### config.mk
export PLATFORM = asap7
export DESIGN_NAME = alu_operand_stage
export DESIGN_NICKNAME = d
export VERILOG_FILES = /design/src/rtl/alu_operand_stage_pkg.sv /design/src/rtl/alu_operand_stage_fwd_select.sv /design/src/rtl/alu_operand_stage.sv
export SDC_FILE = /design/constraint.sdc
export NUM_CORES = 1
export LEC_CHECK = 0
export BUFFER_PORTS_ARGS = -buffer_cell BUFx3_ASAP7_75t_R
export CORE_MARGIN = 1
export CORE_UTILIZATION = 35
export CORNER = TC
export CTS_CLUSTER_DIAMETER = 50
export DETAILED_ROUTE_END_ITERATION = 7
export PLACE_DENSITY = 0.71
export SYNTH_ARGS = -nofsm -noshare
export SYNTH_HDL_FRONTEND = slang
export SYNTH_SLANG_ARGS = --single-unit
### constraint.sdc
# times in ps, capacitances in fF
create_clock -name clk -period 365 [get_ports clk]
set_input_delay 54.75 -clock clk [delete_from_list [all_inputs] [get_ports clk]]
set_output_delay 54.75 -clock clk [all_outputs]
set_load 1 [all_outputs]
### src/rtl/alu_operand_stage_pkg.sv
// Shared definitions for the ID/EX operand stage: default widths,
// forwarding select encodings and the hard-wired zero register index.
package alu_operand_stage_pkg;

  localparam int DATA_W = 32;
  localparam int REG_W  = 5;
  localparam int FUN_W  = 6;

  // Register 0 always reads as zero, so it is never a forwarding source.
  localparam logic [4:0] REG_ZERO = 5'd0;

  // Operand source chosen by the forwarding mux.
  typedef enum logic [1:0] {
    FWD_REG = 2'd0,
    FWD_MEM = 2'd1,
    FWD_WB  = 2'd2
  } fwd_sel_e;

endpackage

### src/rtl/alu_operand_stage_fwd_select.sv
// One forwarding mux for a single EX source operand: picks the youngest
// in-flight producer (EX/MEM before MEM/WB) or falls back to stored data.
module alu_operand_stage_fwd_select #(
  parameter int DATA_W = alu_operand_stage_pkg::DATA_W,
  parameter int REG_W  = alu_operand_stage_pkg::REG_W
) (
  input  logic [REG_W-1:0]  src,
  input  logic [DATA_W-1:0] data,
  input  logic              mem_reg_write,
  input  logic [REG_W-1:0]  mem_dst,
  input  logic [DATA_W-1:0] mem_result,
  input  logic              wb_reg_write,
  input  logic [REG_W-1:0]  wb_dst,
  input  logic [DATA_W-1:0] wb_result,
  output logic [DATA_W-1:0] fwd_data
);
  import alu_operand_stage_pkg::*;

  logic     mem_hit;
  logic     wb_hit;
  fwd_sel_e sel;

  assign mem_hit = mem_reg_write && (mem_dst != REG_W'(REG_ZERO)) && (mem_dst == src);
  assign wb_hit  = wb_reg_write  && (wb_dst  != REG_W'(REG_ZERO)) && (wb_dst  == src);

  // Priority encode the source: the EX/MEM result is newer than MEM/WB.
  always_comb begin
    sel = FWD_REG;
    if (mem_hit) begin
      sel = FWD_MEM;
    end else if (wb_hit) begin
      sel = FWD_WB;
    end
  end

  // Steer the selected value onto the operand.
  always_comb begin
    case (sel)
      FWD_MEM: fwd_data = mem_result;
      FWD_WB:  fwd_data = wb_result;
      default: fwd_data = data;
    endcase
  end

endmodule

### src/rtl/alu_operand_stage.sv
// ID/EX pipeline register with EX-stage operand forwarding, operand
// selection for the ALU and load-use hazard detection.
module alu_operand_stage #(
  parameter int DATA_W = alu_operand_stage_pkg::DATA_W,
  parameter int REG_W  = alu_operand_stage_pkg::REG_W,
  parameter int FUN_W  = alu_operand_stage_pkg::FUN_W
) (
  input  logic              clk,
  input  logic              reset,
  input  logic              id_valid,
  input  logic [REG_W-1:0]  id_rs,
  input  logic [REG_W-1:0]  id_rt,
  input  logic [REG_W-1:0]  id_dst,
  input  logic [DATA_W-1:0] id_rs_data,
  input  logic [DATA_W-1:0] id_rt_data,
  input  logic [DATA_W-1:0] id_imm,
  input  logic [4:0]        id_shamt,
  input  logic              id_b_imm,
  input  logic              id_a_shamt,
  input  logic [FUN_W-1:0]  id_alufun,
  input  logic              id_sign,
  input  logic              id_mem_read,
  input  logic              id_mem_write,
  input  logic              id_reg_write,
  input  logic              flush,
  input  logic              mem_reg_write,
  input  logic [REG_W-1:0]  mem_dst,
  input  logic [DATA_W-1:0] mem_result,
  input  logic              wb_reg_write,
  input  logic [REG_W-1:0]  wb_dst,
  input  logic [DATA_W-1:0] wb_result,
  output logic              stall,
  output logic [DATA_W-1:0] alu_a,
  output logic [DATA_W-1:0] alu_b,
  output logic [FUN_W-1:0]  alu_fun,
  output logic              alu_sign,
  output logic [DATA_W-1:0] ex_store_data,
  output logic              ex_valid,
  output logic [REG_W-1:0]  ex_dst,
  output logic              ex_reg_write,
  output logic              ex_mem_read,
  output logic              ex_mem_write
);
  import alu_operand_stage_pkg::*;

  // ---- ID side: capture-time decisions ----
  logic              bubble;
  logic              wb_rs_hit;
  logic              wb_rt_hit;
  logic [DATA_W-1:0] rs_data_in;
  logic [DATA_W-1:0] rt_data_in;

  // ---- EX stage (_p1) state ----
  logic              vld_p1;
  logic              reg_write_p1;
  logic              mem_read_p1;
  logic              mem_write_p1;
  logic [REG_W-1:0]  rs_p1;
  logic [REG_W-1:0]  rt_p1;
  logic [REG_W-1:0]  dst_p1;
  logic [DATA_W-1:0] rs_data_p1;
  logic [DATA_W-1:0] rt_data_p1;
  logic [DATA_W-1:0] imm_p1;
  logic [4:0]        shamt_p1;
  logic              b_imm_p1;
  logic              a_shamt_p1;
  logic [FUN_W-1:0]  fun_p1;
  logic              sign_p1;

  logic [DATA_W-1:0] fwd_rs;
  logic [DATA_W-1:0] fwd_rt;

  // A load in EX whose result a valid ID instruction needs cannot be
  // forwarded in time; hold ID and insert a bubble instead.
  assign stall = vld_p1 && mem_read_p1 && (dst_p1 != REG_W'(REG_ZERO)) && id_valid &&
                 ((dst_p1 == id_rs) || (dst_p1 == id_rt));

  // Flush dominates, but either one turns the captured entry into a bubble.
  assign bubble = flush || stall;

  // The register file is read before it is written in the same cycle, so
  // pick up the value being written back while it is still visible.
  assign wb_rs_hit  = wb_reg_write && (wb_dst != REG_W'(REG_ZERO)) && (wb_dst == id_rs);
  assign wb_rt_hit  = wb_reg_write && (wb_dst != REG_W'(REG_ZERO)) && (wb_dst == id_rt);
  assign rs_data_in = wb_rs_hit ? wb_result : id_rs_data;
  assign rt_data_in = wb_rt_hit ? wb_result : id_rt_data;

  // ==== ID -> EX boundary ====
  // Control half of the pipeline register; bubbles clear valid and side effects.
  always_ff @(posedge clk or posedge reset) begin
    if (reset) begin
      vld_p1       <= 1'b0;
      reg_write_p1 <= 1'b0;
      mem_read_p1  <= 1'b0;
      mem_write_p1 <= 1'b0;
    end else begin
      vld_p1       <= id_valid && !bubble;
      reg_write_p1 <= id_valid && !bubble && id_reg_write;
      mem_read_p1  <= id_valid && !bubble && id_mem_read;
      mem_write_p1 <= id_valid && !bubble && id_mem_write;
    end
  end

  // Data half of the pipeline register; captured every edge, meaningless in a bubble.
  always_ff @(posedge clk or posedge reset) begin
    if (reset) begin
      rs_p1      <= '0;
      rt_p1      <= '0;
      dst_p1     <= '0;
      rs_data_p1 <= '0;
      rt_data_p1 <= '0;
      imm_p1     <= '0;
      shamt_p1   <= '0;
      b_imm_p1   <= 1'b0;
      a_shamt_p1 <= 1'b0;
      fun_p1     <= '0;
      sign_p1    <= 1'b0;
    end else begin
      rs_p1      <= id_rs;
      rt_p1      <= id_rt;
      dst_p1     <= id_dst;
      rs_data_p1 <= rs_data_in;
      rt_data_p1 <= rt_data_in;
      imm_p1     <= id_imm;
      shamt_p1   <= id_shamt;
      b_imm_p1   <= id_b_imm;
      a_shamt_p1 <= id_a_shamt;
      fun_p1     <= id_alufun;
      sign_p1    <= id_sign;
    end
  end

  // ==== EX stage: forwarding and operand select ====
  alu_operand_stage_fwd_select #(
    .DATA_W (DATA_W),
    .REG_W  (REG_W)
  ) u_fwd_rs (
    .src           (rs_p1),
    .data          (rs_data_p1),
    .mem_reg_write (mem_reg_write),
    .mem_dst       (mem_dst),
    .mem_result    (mem_result),
    .wb_reg_write  (wb_reg_write),
    .wb_dst        (wb_dst),
    .wb_result     (wb_result),
    .fwd_data      (fwd_rs)
  );

  alu_operand_stage_fwd_select #(
    .DATA_W (DATA_W),
    .REG_W  (REG_W)
  ) u_fwd_rt (
    .src           (rt_p1),
    .data          (rt_data_p1),
    .mem_reg_write (mem_reg_write),
    .mem_dst       (mem_dst),
    .mem_result    (mem_result),
    .wb_reg_write  (wb_reg_write),
    .wb_dst        (wb_dst),
    .wb_result     (wb_result),
    .fwd_data      (fwd_rt)
  );

  assign alu_a         = a_shamt_p1 ? {{(DATA_W-5){1'b0}}, shamt_p1} : fwd_rs;
  assign alu_b         = b_imm_p1 ? imm_p1 : fwd_rt;
  assign ex_store_data = fwd_rt;
  assign alu_fun       = fun_p1;
  assign alu_sign      = sign_p1;
  assign ex_valid      = vld_p1;
  assign ex_dst        = dst_p1;
  assign ex_reg_write  = vld_p1 && reg_write_p1;
  assign ex_mem_read   = vld_p1 && mem_read_p1;
  assign ex_mem_write  = vld_p1 && mem_write_p1;

endmodule

Word level (Yosys, flattened, before mapping). Index checks and enable logic that the tools add are counted.

Register bits after elaboration: 129. Bits of input ports: 208. Output and inout bits: 113.

Equal/unequal tests: 12. Muxes and demuxes: 10. Reductions and logical operators: 24.

Operators with widths (number): $mux 32 (4); $pmux 32 s2 (2); $eq 5x5->1 (8); $logic_and 1x1->1 (18); $reduce_bool 5->1 (3); $mux 2 (4); $eq 2x1->1 const B (2); $eq 2x2->1 const B (2); $logic_or 1x1->1 (2); $logic_not 1->1 (1).

Logic depth before layout (Yosys ltp). Gate-level depths: netlist of the first run.

Word-level depth: 8. Gate-level depth with buffers: 8. Depth with buffers taken out: 5.

Hierarchy. Synthesis of the first run repeated with hierarchy kept, for this count alone.

Cell total of the unflattened synthesis: 870. Area, all modules: 123.784 µm².

By module, submodules not included: alu_operand_stage (instances 1, cells an instance 518, area each 81.735 µm²); alu_operand_stage_fwd_select (instances 2, cells an instance 176, area each 21.024 µm²).

Worst setup path after synthesis of the first run. Ideal clock, no wire load.

Path type: in2out. From: input wb_dst[1]. To: output alu_a[4]. Arrival time: 274.6 ps. Path slack: 35.7 ps. Cell stages on the path: 8. Path buffers: 3. Cells stage by stage: BUFx6f > OR5x2 > AND2x4 > BUFx4f > BUFx6f > AND3x1 > OA21x2 > OA21x2.

Longest elaborated chain between the ends: 8. Elaborated cells between the ends (all ways): 10. Classes of those cells: 3 x eq/ne; 4 x mux; 3 x reduce/logical.

Ends and longest elaborated chain: from (decl) (RTL line alu_operand_stage.sv:30) `input logic [REG_W-1:0] wb_dst,`; $reduce_bool 5->1 (RTL line alu_operand_stage_fwd_select.sv:24) `assign wb_hit = wb_reg_write && (wb_dst != REG_W'(REG_ZERO)) && (wb_dst == src);`; $logic_and 1x1->1 (RTL line alu_operand_stage_fwd_select.sv:24); $logic_and 1x1->1 (*) (RTL line alu_operand_stage_fwd_select.sv:24); $mux 2 (*) (RTL line alu_operand_stage_fwd_select.sv:31) `end else if (wb_hit) begin`; $mux 2 (*) (RTL line alu_operand_stage_fwd_select.sv:29) `if (mem_hit) begin`; $eq 2x2->1 or $eq 2x1->1 (tied branches) (RTL line alu_operand_stage_fwd_select.sv:38) `case (sel)`; $pmux 32 s2 (*) (RTL line alu_operand_stage_fwd_select.sv:38); $mux 32 (*) (RTL line alu_operand_stage.sv:164) `assign alu_a = a_shamt_p1 ? {{(DATA_W-5){1'b0}}, shamt_p1} : fwd_rs;`; to (decl) (RTL line alu_operand_stage.sv:33) `output logic [DATA_W-1:0] alu_a,`.

Mark *: on every way between the ends. The rest lies on a longest branch, timed or not.

Worst setup path in the final report of the first run.
From: register rt_p1[1]. To: output alu_b[27].

Longest elaborated chain between the ends: 7. Elaborated cells between the ends (all ways): 10. Classes of those cells: 4 x eq/ne; 4 x mux; 2 x reduce/logical.

Ends and longest elaborated chain: from (decl) (RTL line alu_operand_stage.sv:59) `logic [REG_W-1:0] rt_p1;`; from (signal assigned) (RTL line alu_operand_stage.sv:120) `rt_p1 <= id_rt;`; $eq 5x5->1 (RTL line alu_operand_stage_fwd_select.sv:24); $logic_and 1x1->1 (RTL line alu_operand_stage_fwd_select.sv:24); $mux 2 (RTL line alu_operand_stage_fwd_select.sv:31); $mux 2 (*) (RTL line alu_operand_stage_fwd_select.sv:29); $eq 2x2->1 or $eq 2x1->1 (tied branches) (RTL line alu_operand_stage_fwd_select.sv:38); $pmux 32 s2 (*) (RTL line alu_operand_stage_fwd_select.sv:38); $mux 32 (*) (RTL line alu_operand_stage.sv:165) `assign alu_b = b_imm_p1 ? imm_p1 : fwd_rt;`; to (decl) (RTL line alu_operand_stage.sv:34) `output logic [DATA_W-1:0] alu_b,`.

Marked as above.

==> results of run 1 <==
## tightest hold or removal path, stage by stage
cell,delay [ps]
BUFx2,15
BUFx3,18
INVx4,37
## layer usage
metal	global-route usage [%]	share of wire (%)	vias to the layer above
M4	4.45	13	211
M3	24.5	49	1068
M2	25.7	33	6160
M5	4.04	5.2	0
M7	0	0	-
M6	0	0	0
M1	-	-	4248
## registers in the layout, indices dropped and copies added, names as in the netlist
signal	cells
a_shamt_p1	1
alu_fun	6
alu_sign	1
b_imm_p1	1
ex_dst	5
ex_valid	1
imm_p1	32
mem_read_p1	1
mem_write_p1	1
reg_write_p1	1
rs_data_p1	32
rs_p1	5
rt_data_p1	32
rt_p1	5
shamt_p1	5
## stage by stage
stage	util (%)	TNS (ps)	std cells	hold WS [ps]	area, um^2
4_1_cts	54.5	-6603	1679	0.0321	184
3_3_place_gp	46.5	0	1382	58.8	157
2_1_floorplan	-	0	946	44.4	125
5_1_grt	55.8	-7534	1725	0.144	189
3_5_place_dp	46.5	0	1382	58.8	157
6_report	55.8	-6166	1725	2.63	189
## cell families after synthesis
group | count (synthesis) | synth area share [%]
and+or+nand+nor | 202 | 18.1
xor gates and xnor gates | 41 | 5.50
AOI/OAI and AO/OA | 262 | 26.3
DFF | 129 | 40.9
other | 1 | 0.0366
buffers and inverters | 183 | 9.12
## cells in the final DEF (no fill, tap or decap), types with 3 or more instances in the layout
| master | Yosys | final |
|---|---|---|
| INVx1 | 108 | 106 |
| OA21x2 | 43 | 43 |
| BUFx6f | 4 | 35 |
| TIEHIx1 | 1 | 129 |
| DFFASRHQNx1 | 129 | 129 |
| AOI21x1 | 5 | 5 |
| NOR2x1 | 36 | 36 |
| BUFx2 | 53 | 281 |
| NAND3x1 | 32 | 32 |
| AND2x2 | 6 | 5 |
| BUFx12f | 0 | 9 |
| XNOR2x2 | 13 | 13 |
| INVx4 | 0 | 4 |
| AND3x1 | 71 | 70 |
| INVx3 | 0 | 3 |
| AO21x1 | 100 | 100 |
| BUFx4f | 5 | 3 |
| AO21x2 | 28 | 28 |
| AOI211x1 | 26 | 26 |
| BUFx10 | 0 | 18 |
| BUFx3 | 13 | 358 |
| AND5x1 | 38 | 36 |
| OA31x2 | 32 | 32 |
| NAND2x1 | 9 | 7 |
| XOR2x2 | 28 | 28 |
| OA211x2 | 28 | 28 |
| BUFx8 | 0 | 3 |
## power breakdown
| part | internal [uW] | leakage, uW | switching [uW] |
|---|---|---|---|
| sequential | 353 | 0.0231 | 10.6 |
| combinational | 219 | 0.123 | 167 |
| clock | 247 | 0.00722 | 188 |
| total | 819 | 0.153 | 365 |
## layout make-up
type,instances,share of cell area (%)
flip-flops and latches,129,25.9
multi-input cells,505,32.0
inverters,108,2.54
clock buffers,22,2.21
tie cells,129,2.99
clock inverters,10,0.487
well taps,136,2.10
repair buffers,686,31.7
## worst paths after layout
| path | start | end | slack (ps) | depth (start not counted) |
|---|---|---|---|---|
| max in group asynchronous | reset | rs_data_p1[4]$_DFF_PP0_ | 235 | 4 |
| max reg2reg | ex_dst[2]$_DFF_PP0_ | reg_write_p1$_DFF_PP0_ | 108 | 6 |
| min reg2reg | mem_read_p1$_DFF_PP0_ | ex_valid$_DFF_PP0_ | 135 | 5 |
| min | reset | rs_data_p1[27]$_DFF_PP0_ | 3 | 3 |
| max | rt_p1[1]$_DFF_PP0_ | alu_b[27] | -77 | 8 |
| min in group clk | wb_result[25] | rs_data_p1[25]$_DFF_PP0_ | 5 | 3 |
## timing repair
item                                    4_1_cts  5_1_grt
resized for setup                            48       21
pin swaps                                    58       44
endpoints found under the setup margin       97       97
setup buffers                                17        1
cloned                                       10        5
hold buffers                                239       41
endpoints found under the hold margin       149       35
==> flow_summary.json, run 1 <==
{
  "final-seq-area_um2": 48.9,
  "grt_max_degree": 55,
  "leakage_uw": 0.153,
  "final_hold_viol_count": 0,
  "synthTopCellsByCount": "DFFASRHQNx1, INVx1, AO21x1",
  "synth.most_common_cell": "DFFASRHQNx1",
  "synth_area_leader_cell": "DFFASRHQNx1",
  "critical_path.n_buffers_inverters": 3,
  "critPathMaxFanout": 12,
  "worstMarginPinSlew_ps": 175,
  "maxSlewHeadroom_pct": 45.2,
  "crit_slowest_cell": "DFFASRHQNx1",
  "final_nets": 1784,
  "drt-m2-wl_um": 1430,
  "multi_input_area_um2": 60.4,
  "min_path_type": "in2async",
  "finClkSkew_ps": 5.47,
  "grt_usage_pct": 12.0,
  "cts_buffer_depth": 2,
  "gp_congestion": 0.598,
  "grt_pass1_wl_um": 6080,
  "num_io_pins": 321,
  "period_needed_ps": 442,
  "clkSlewWorstSetupHoldPaths_ps": 16,
  "post-synth-top-area-fraction_pct": 40.9,
  "crit_path_end_kind": "output port",
  "drt-total-wl_um": 4300,
  "syn_avg_cell_area_um2": 0.146,
  "antenna_left": 0,
  "wl_m3_um": 2090,
  "synthArstFlopShare_pct": 100,
  "path_delay_family": "compound AO/OA/AOI/OAI gates",
  "clock.fmax_mhz": 2260,
  "drcViolationCount": 0,
  "power_density_nw_per_um2": 6280,
  "cp_data_required_time_ps": 310,
  "rsz0062_at_grt": "true",
  "cts_inserted_buffers": 17,
  "synth-main-ff-cell": "DFFASRHQNx1",
  "drt_iter0_drc": 229,
  "cts_tree": "done",
  "first_global_vias": 11000,
  "place_ws_ps": 2.61,
  "cts_max_level": 4,
  "viasPerCell": 6.78,
  "port_buffers": 320,
  "fp.dieW_um": 20.5,
  "vias": 11700,
  "status": "complete, but fails checks",
  "synthCells": 818,
  "die_area_um2": 419,
  "violations": "setup timing",
  "area_growth_pct": 57.8,
  "core.rowCount": 68,
  "setup_viol": 96,
  "clock-sinks": 129,
  "slew_violations": 0,
  "ys.warnings.count": 1,
  "synthDistinctLibCells": 30,
  "clk_latency_ps": 87,
  "coreArea_um2": 338,
  "dr_wl_m4_um": 556,
  "ys_ff_latch": 129,
  "cp_common_cell": "BUFx3",
  "layout-drive-gt1-share_pct": 57.3,
  "synth_area_leaders": "DFFASRHQNx1, AO21x1, OA31x2",
  "diodes": 0,
  "ys_seq_area_share_pct": 40.9,
  "dp_hpwl_um": 2930,
  "syn_area_um2": 119,
  "crit_path_max_incr_delay_ps": 60,
  "post-route-period-util_pct": 121,
  "initial_utilization_pct": 35.3,
  "cp-start-kind": "flip-flop",
  "power_uw": 1180,
  "wl_per_cell_um": 2.49,
  "dr.pass1.iters": 4,
  "worst_slack_ps": -76.8,
  "die_y_um": 20.5,
  "maxCapViolCount": 0,
  "irDropWorstVdd_mv": 2.49,
  "arrival_ps": 387,
  "crit_path_cell_trace": "BUFx3 > XNOR2x2 > OR4x2 > BUFx6f > OA21x2 > OA31x2 > AO21x2 > BUFx3",
  "cts_root_buf": "BUFx4",
  "gr-total-overflow": 0,
  "critical_path_class": "reg2out",
  "nFillCells": 1598
}
No activity file was read; power rests on OpenSTA's default activity.
==> run 2: changes to the inputs <==
--- a/config.mk
+++ b/config.mk
@@ -11,7 +11,8 @@
 export CORNER = TC
 export CTS_CLUSTER_DIAMETER = 50
 export DETAILED_ROUTE_END_ITERATION = 7
-export PLACE_DENSITY = 0.71
+export MAX_ROUTING_LAYER = M5
+export PLACE_DENSITY = 0.59
 export SYNTH_ARGS = -nofsm -noshare
 export SYNTH_HDL_FRONTEND = slang
 export SYNTH_SLANG_ARGS = --single-unit
==> run 2 against run 1 <==
The flow still finishes with violations (setup timing). Count of clock-buffer cells in the layout unchanged. Sequential power about the same. Critical path depth unchanged. Worst hold slack better by 1.7 ps. Combinational power fell by 2%. Non-clock buffer count shrank 6. Fmax decreased by 0.25%. Via count down 1.8%. Flip-flop and latch count unchanged. Register-to-register slack better by 16 ps. Critical path type unchanged. Critical endpoint is now alu_b[6]. Largest cell class unchanged.
==> flow_summary.json, run 2 (synthesized netlist as in run 1, its figures left out) <==
{
  "final_cell_mix": "BUFx3, BUFx2, DFFASRHQNx1, TIEHIx1, INVx1",
  "violations": "setup timing",
  "worstMarginPinSlew_ps": 161,
  "die_area_um2": 419,
  "dr_wl_m4_um": 433,
  "hold_depth": 3,
  "first_global_vias": 10500,
  "dr.pass1.iters": 4,
  "cts_buffer_depth": 2,
  "rsz0062_at_grt": "true",
  "worst_hold_path.endpoint": "rs_data_p1[15]$_DFF_PP0_",
  "crit_path_max_incr_delay_ps": 60,
  "clkSlewWorstSetupHoldPaths_ps": 17,
  "utilization_pct": 55.3,
  "die_y_um": 20.5,
  "drt-m2-wl_um": 1500,
  "cts_tree": "done",
  "port_buffers": 320,
  "drt_iter0_drc": 210,
  "min_path_type": "in2reg",
  "grt_usage_pct": 15.0,
  "dp_hpwl_um": 2890,
  "reg_top3": "imm_p1: 32 flops, rs_data_p1: 32 flops, rt_data_p1: 32 flops",
  "clk_latency_ps": 86,
  "setup_viol": 96,
  "viasPerCell": 6.68,
  "crit_path_cell_trace": "BUFx3 > XNOR2x2 > OR4x2 > BUFx3 > OA21x2 > OA31x2 > AO21x2 > BUFx3",
  "gp_congestion": 0.659,
  "status": "complete, but fails checks",
  "power_uw": 1170,
  "cp-start-kind": "flip-flop",
  "period_needed_ps": 443,
  "vias": 11500,
  "worstHoldStart": "wb_result[15]",
  "arrival_ps": 388,
  "num_io_pins": 321,
  "instances_no_fill": 1719,
  "diodes": 0,
  "drt-total-wl_um": 4100,
  "post-route-period-util_pct": 121,
  "leakage_uw": 0.149,
  "cp_common_cell": "BUFx3",
  "drcViolationCount": 0,
  "mostFrequentLayoutCell": "BUFx3",
  "intPower_uw": 809,
  "wl_per_cell_um": 2.38,
  "finClkSkew_ps": 5.59,
  "clock.fmax_mhz": 2260,
  "gr-total-overflow": 0,
  "cts_inserted_buffers": 17,
  "antenna_left": 0,
  "maxSlewHeadroom_pct": 49.5,
  "initial_utilization_pct": 35.3,
  "area_growth_pct": 56.4,
  "irDropWorstVdd_mv": 2.46,
  "worst_slack_ps": -78.0,
  "clock-sinks": 129,
  "critical_path_class": "reg2out",
  "critPathMaxFanout": 5,
  "p_sw_uw": 364,
  "r2r_end": "mem_read_p1$_DFF_PP0_",
  "reg2reg_from": "ex_dst[2]$_DFF_PP0_",
  "cts_max_level": 4,
  "core.rowCount": 68,
  "cts_root_buf": "BUFx4",
  "reg2reg_slack_ps": 123,
  "pwr-share-clk_pct": 36.7,
  "grt_max_degree": 65,
  "combPwrFrac_pct": 32.3,
  "crit_path_end_kind": "output port",
  "final_nets": 1778,
  "layout-drive-gt1-share_pct": 57.0,
  "r2r_cells": 5,
  "grt_pass1_wl_um": 5840,
  "maxCapViolCount": 0,
  "wl_m3_um": 1970,
  "fp.dieW_um": 20.5,
  "power_density_nw_per_um2": 6280,
  "slew_violations": 0,
  "nFillCells": 1740,
  "final_hold_viol_count": 0,
  "sequentialPowerShare_pct": 31.0,
  "cp_data_required_time_ps": 310,
  "coreArea_um2": 338,
  "crit_slowest_cell": "DFFASRHQNx1",
  "placed_cells": 1382,
  "switching_share_pct": 31.0
}
run 2: power groups by stage:
| stage | sequential (uW) | clock, uW | combinational, uW |
|---|---|---|---|
| after floorplan | 370 | 0 | 182 |
| after global placement | 370 | 0 | 314 |
| after detailed placement | 371 | 0 | 315 |
| after CTS | 364 | 433 | 365 |
| after global routing | 364 | 449 | 396 |
| final | 363 | 431 | 380 |
run 2: worst max-delay path by stage:
stage	start	endpoint	cells past startpoint
detailed placement	wb_dst[4]	alu_a[16]	8
global placement	wb_dst[4]	alu_a[16]	8
CTS	rt_p1[1]$_DFF_PP0_	alu_b[24]	8
floorplan	wb_dst[1]	alu_a[4]	8
finish	rt_p1[1]$_DFF_PP0_	alu_b[6]	8
global route	rt_p1[1]$_DFF_PP0_	alu_b[24]	8
run 2: area by class of cell:
type	count	area, um^2	area share [%]
timing repair buffer	680	58.3	31.2
sequential	129	48.9	26.2
tap	136	3.97	2.12
clock inverter	10	0.933	0.500
clock buffer	22	4.07	2.18
multi-input combinational	505	60.2	32.2
inverter	108	4.78	2.56
tie	129	5.64	3.02
run 2: timing repair:
item | in CTS | in global routing
setup buffers | 6 | 4
hold buffers | 229 | 55
pin swaps | 51 | 33
hold endpoints to repair | 153 | 46
gates resized for setup | 39 | 14
endpoints found under the setup margin | 97 | 97
gates cloned | 9 | 3
run 2: worst max-delay path: cells and delay by family (launching register included):
kind	cells	cell delay [ps]
xor gates and xnor gates	1	33
AOI/OAI and AO/OA	3	77
DFF	1	60
and+or+nand+nor	1	54
buffers and inverters	3	75
run 2: routing by layer:
layer	track usage, %	up-vias	share of wire (%)
M1	-	4236	-
M2	25.6	6219	37
M3	23.0	836	48
M4	4.02	189	11
M5	3.64	0	4.8
M6	-	0	0
M7	-	-	0
run 2: metrics by stage:
stage	setup slack [ps]	TNS (ps)	hold WS [ps]	area (um^2)
final	-78.0	-6060	4.33	187
after global routing	-89.8	-7308	0.0601	187
after CTS	-79.9	-6384	0.00829	182
after detailed placement	-4.81	-22.7	58.8	157
after global placement	-2.76	-16.1	58.8	157
after floorplan	35.7	0	44.4	125
==> run 3: changes to the inputs <==
--- a/config.mk
+++ b/config.mk
@@ -13,6 +13,7 @@
 export DETAILED_ROUTE_END_ITERATION = 7
 export MAX_ROUTING_LAYER = M5
 export PLACE_DENSITY = 0.59
+export SETUP_SLACK_MARGIN = 50.0
 export SYNTH_ARGS = -nofsm -noshare
 export SYNTH_HDL_FRONTEND = slang
 export SYNTH_SLANG_ARGS = --single-unit
==> run 3 against run 2 <==
Setup slack better by 2.3 ps. First-iteration DRC count is 14% lower. Highest routed layer unchanged. Sequential share of layout area is 0.46 points lower. Fmax is 0.51% higher. Flip-flop and latch count stayed put. Total power is 2.8% higher. Critical endpoint is now alu_b[5]. Via count is 0.45% lower. Critical path depth stayed put. Core utilization is 0.98 points higher. The flow still finishes with violations (setup timing). Clock skew is 0.36 ps lower. Count of clock-buffer cells in the layout is 5 higher. Worst hold slack better by 1.0 ps. Critical path type unchanged.
==> flow_summary.json, run 3 (synthesized netlist as in run 1, its figures left out) <==
{
  "reg2reg_from": "ex_dst[2]$_DFF_PP0_",
  "gp_congestion": 0.641,
  "drcViolationCount": 0,
  "maxSlewHeadroom_pct": 53.9,
  "utilization_pct": 56.2,
  "die_area_um2": 419,
  "drt-total-wl_um": 4110,
  "clk_latency_ps": 86,
  "gr-total-overflow": 0,
  "dr.pass1.iters": 4,
  "power_density_nw_per_um2": 6350,
  "cts_max_level": 4,
  "m2_usage_pct": 26.4,
  "mostFrequentLayoutCell": "BUFx3",
  "final_hold_viol_count": 0,
  "die_y_um": 20.5,
  "finClkSkew_ps": 5.24,
  "placed_cells": 1382,
  "grt_max_degree": 65,
  "dp_hpwl_um": 2890,
  "cts_tree": "done",
  "worst_slack_ps": -75.7,
  "grt_pass1_wl_um": 5870,
  "rsz0062_at_grt": "true",
  "viasPerCell": 6.55,
  "initial_utilization_pct": 35.3,
  "tns_ps": -6078,
  "layout-drive-gt1-share_pct": 57.9,
  "core.rowCount": 68,
  "arrival_ps": 386,
  "vias": 11400,
  "first_global_vias": 10800,
  "worstHoldStart": "wb_result[5]",
  "clock-sinks": 129,
  "final_cell_mix": "BUFx3, BUFx2, DFFASRHQNx1, TIEHIx1, INVx1",
  "instances_no_fill": 1745,
  "fp.dieW_um": 20.5,
  "leakage_uw": 0.152,
  "area_growth_pct": 59.1,
  "slew_violations": 0,
  "status": "complete, but fails checks",
  "coreArea_um2": 338,
  "irDropWorstVdd_mv": 2.99,
  "diodes": 0,
  "antenna_left": 0,
  "grt.busiest_layer": "M2",
  "setup_viol": 96,
  "reg_top3": "imm_p1: 32 flops, rs_data_p1: 32 flops, rt_data_p1: 32 flops",
  "port_buffers": 320,
  "cp_data_required_time_ps": 310,
  "cp-start-kind": "flip-flop",
  "crit_path_end_kind": "output port",
  "critPathMaxFanout": 8,
  "cp-startpoint": "rt_p1[1]$_DFF_PP0_",
  "cts_root_buf": "BUFx4",
  "violations": "setup timing",
  "maxCapViolCount": 0,
  "min_path_type": "in2reg",
  "period_needed_ps": 441,
  "post-route-period-util_pct": 121,
  "clkSlewWorstSetupHoldPaths_ps": 15,
  "place_ws_ps": -5.42,
  "use_m3_pct": 22.3,
  "m4_usage_pct": 3.93,
  "power_uw": 1210,
  "worstMarginPinSlew_ps": 147,
  "num_io_pins": 321,
  "drt_iter0_drc": 181,
  "critical_path_class": "reg2out",
  "cts_buffer_depth": 2,
  "grt_usage_pct": 15.1,
  "clock.fmax_mhz": 2270,
  "nFillCells": 1796,
  "final_nets": 1807,
  "cts_inserted_buffers": 17,
  "wl_per_cell_um": 2.36
}
[run 3: layout make-up]
cell class / count / area [um^2] / share of cell area, %
Clock inverter: 2 / 0.146 / 0.0767
Timing Repair Buffer: 706 / 60.4 / 31.8
Clock buffer: 27 / 5.06 / 2.66
Multi-Input combinational cell: 508 / 61.2 / 32.2
Tie cell: 129 / 5.64 / 2.97
Tap cell: 136 / 3.97 / 2.09
Sequential cell: 129 / 48.9 / 25.7
Inverter: 108 / 4.78 / 2.52
[run 3: where the power goes]
part / leakage, uW / internal [uW] / switching [uW]
sequential: 0.0231 / 354 / 10.2
clock: 0.00757 / 283 / 168
combinational: 0.121 / 224 / 168
total: 0.152 / 860 / 346
[run 3: worst max-delay path: stages (launching register included)]
cell	delay [ps]
DFFASRHQNx1	71
XOR2x2	43
AND5x2	48
BUFx6f	23
BUFx6f	15
AND2x4	26
OA31x2	33
AO21x2	21
BUFx3	17
[run 3: final timing paths]
kind	endpoint	slack, ps	cells after the start
worst max-delay path	alu_b[5]	-76	8
worst min-delay path	rs_data_p1[5]$_DFF_PP0_	5	3
worst max register to register	reg_write_p1$_DFF_PP0_	109	6
worst min register to register	ex_valid$_DFF_PP0_	136	5
max in group asynchronous	rt_p1[3]$_DFF_PP0_	226	5
min in group asynchronous	imm_p1[18]$_DFF_PP0_	17	4
[run 3: stage by stage]
stage,area (um^2),hold WS [ps]
floorplan,126,44.4
global placement,157,58.8
detailed placement,157,58.8
CTS,184,0.00119
global route,190,0.00848
finish,190,5.35
[run 3: timing repair]
item,4_1_cts,5_1_grt
endpoints found under the hold margin,172,39
setup endpoints to repair,97,97
gates cloned,9,6
setup buffers,3,8
gates resized for setup,44,25
pin swaps,39,53
hold buffers,271,37
[run 3: metal layers]
layer	vias up	wire, um
M3	799	1900
M4	187	423
M7	-	0
M2	6152	1570
M1	4290	-
M6	0	0
M5	0	223
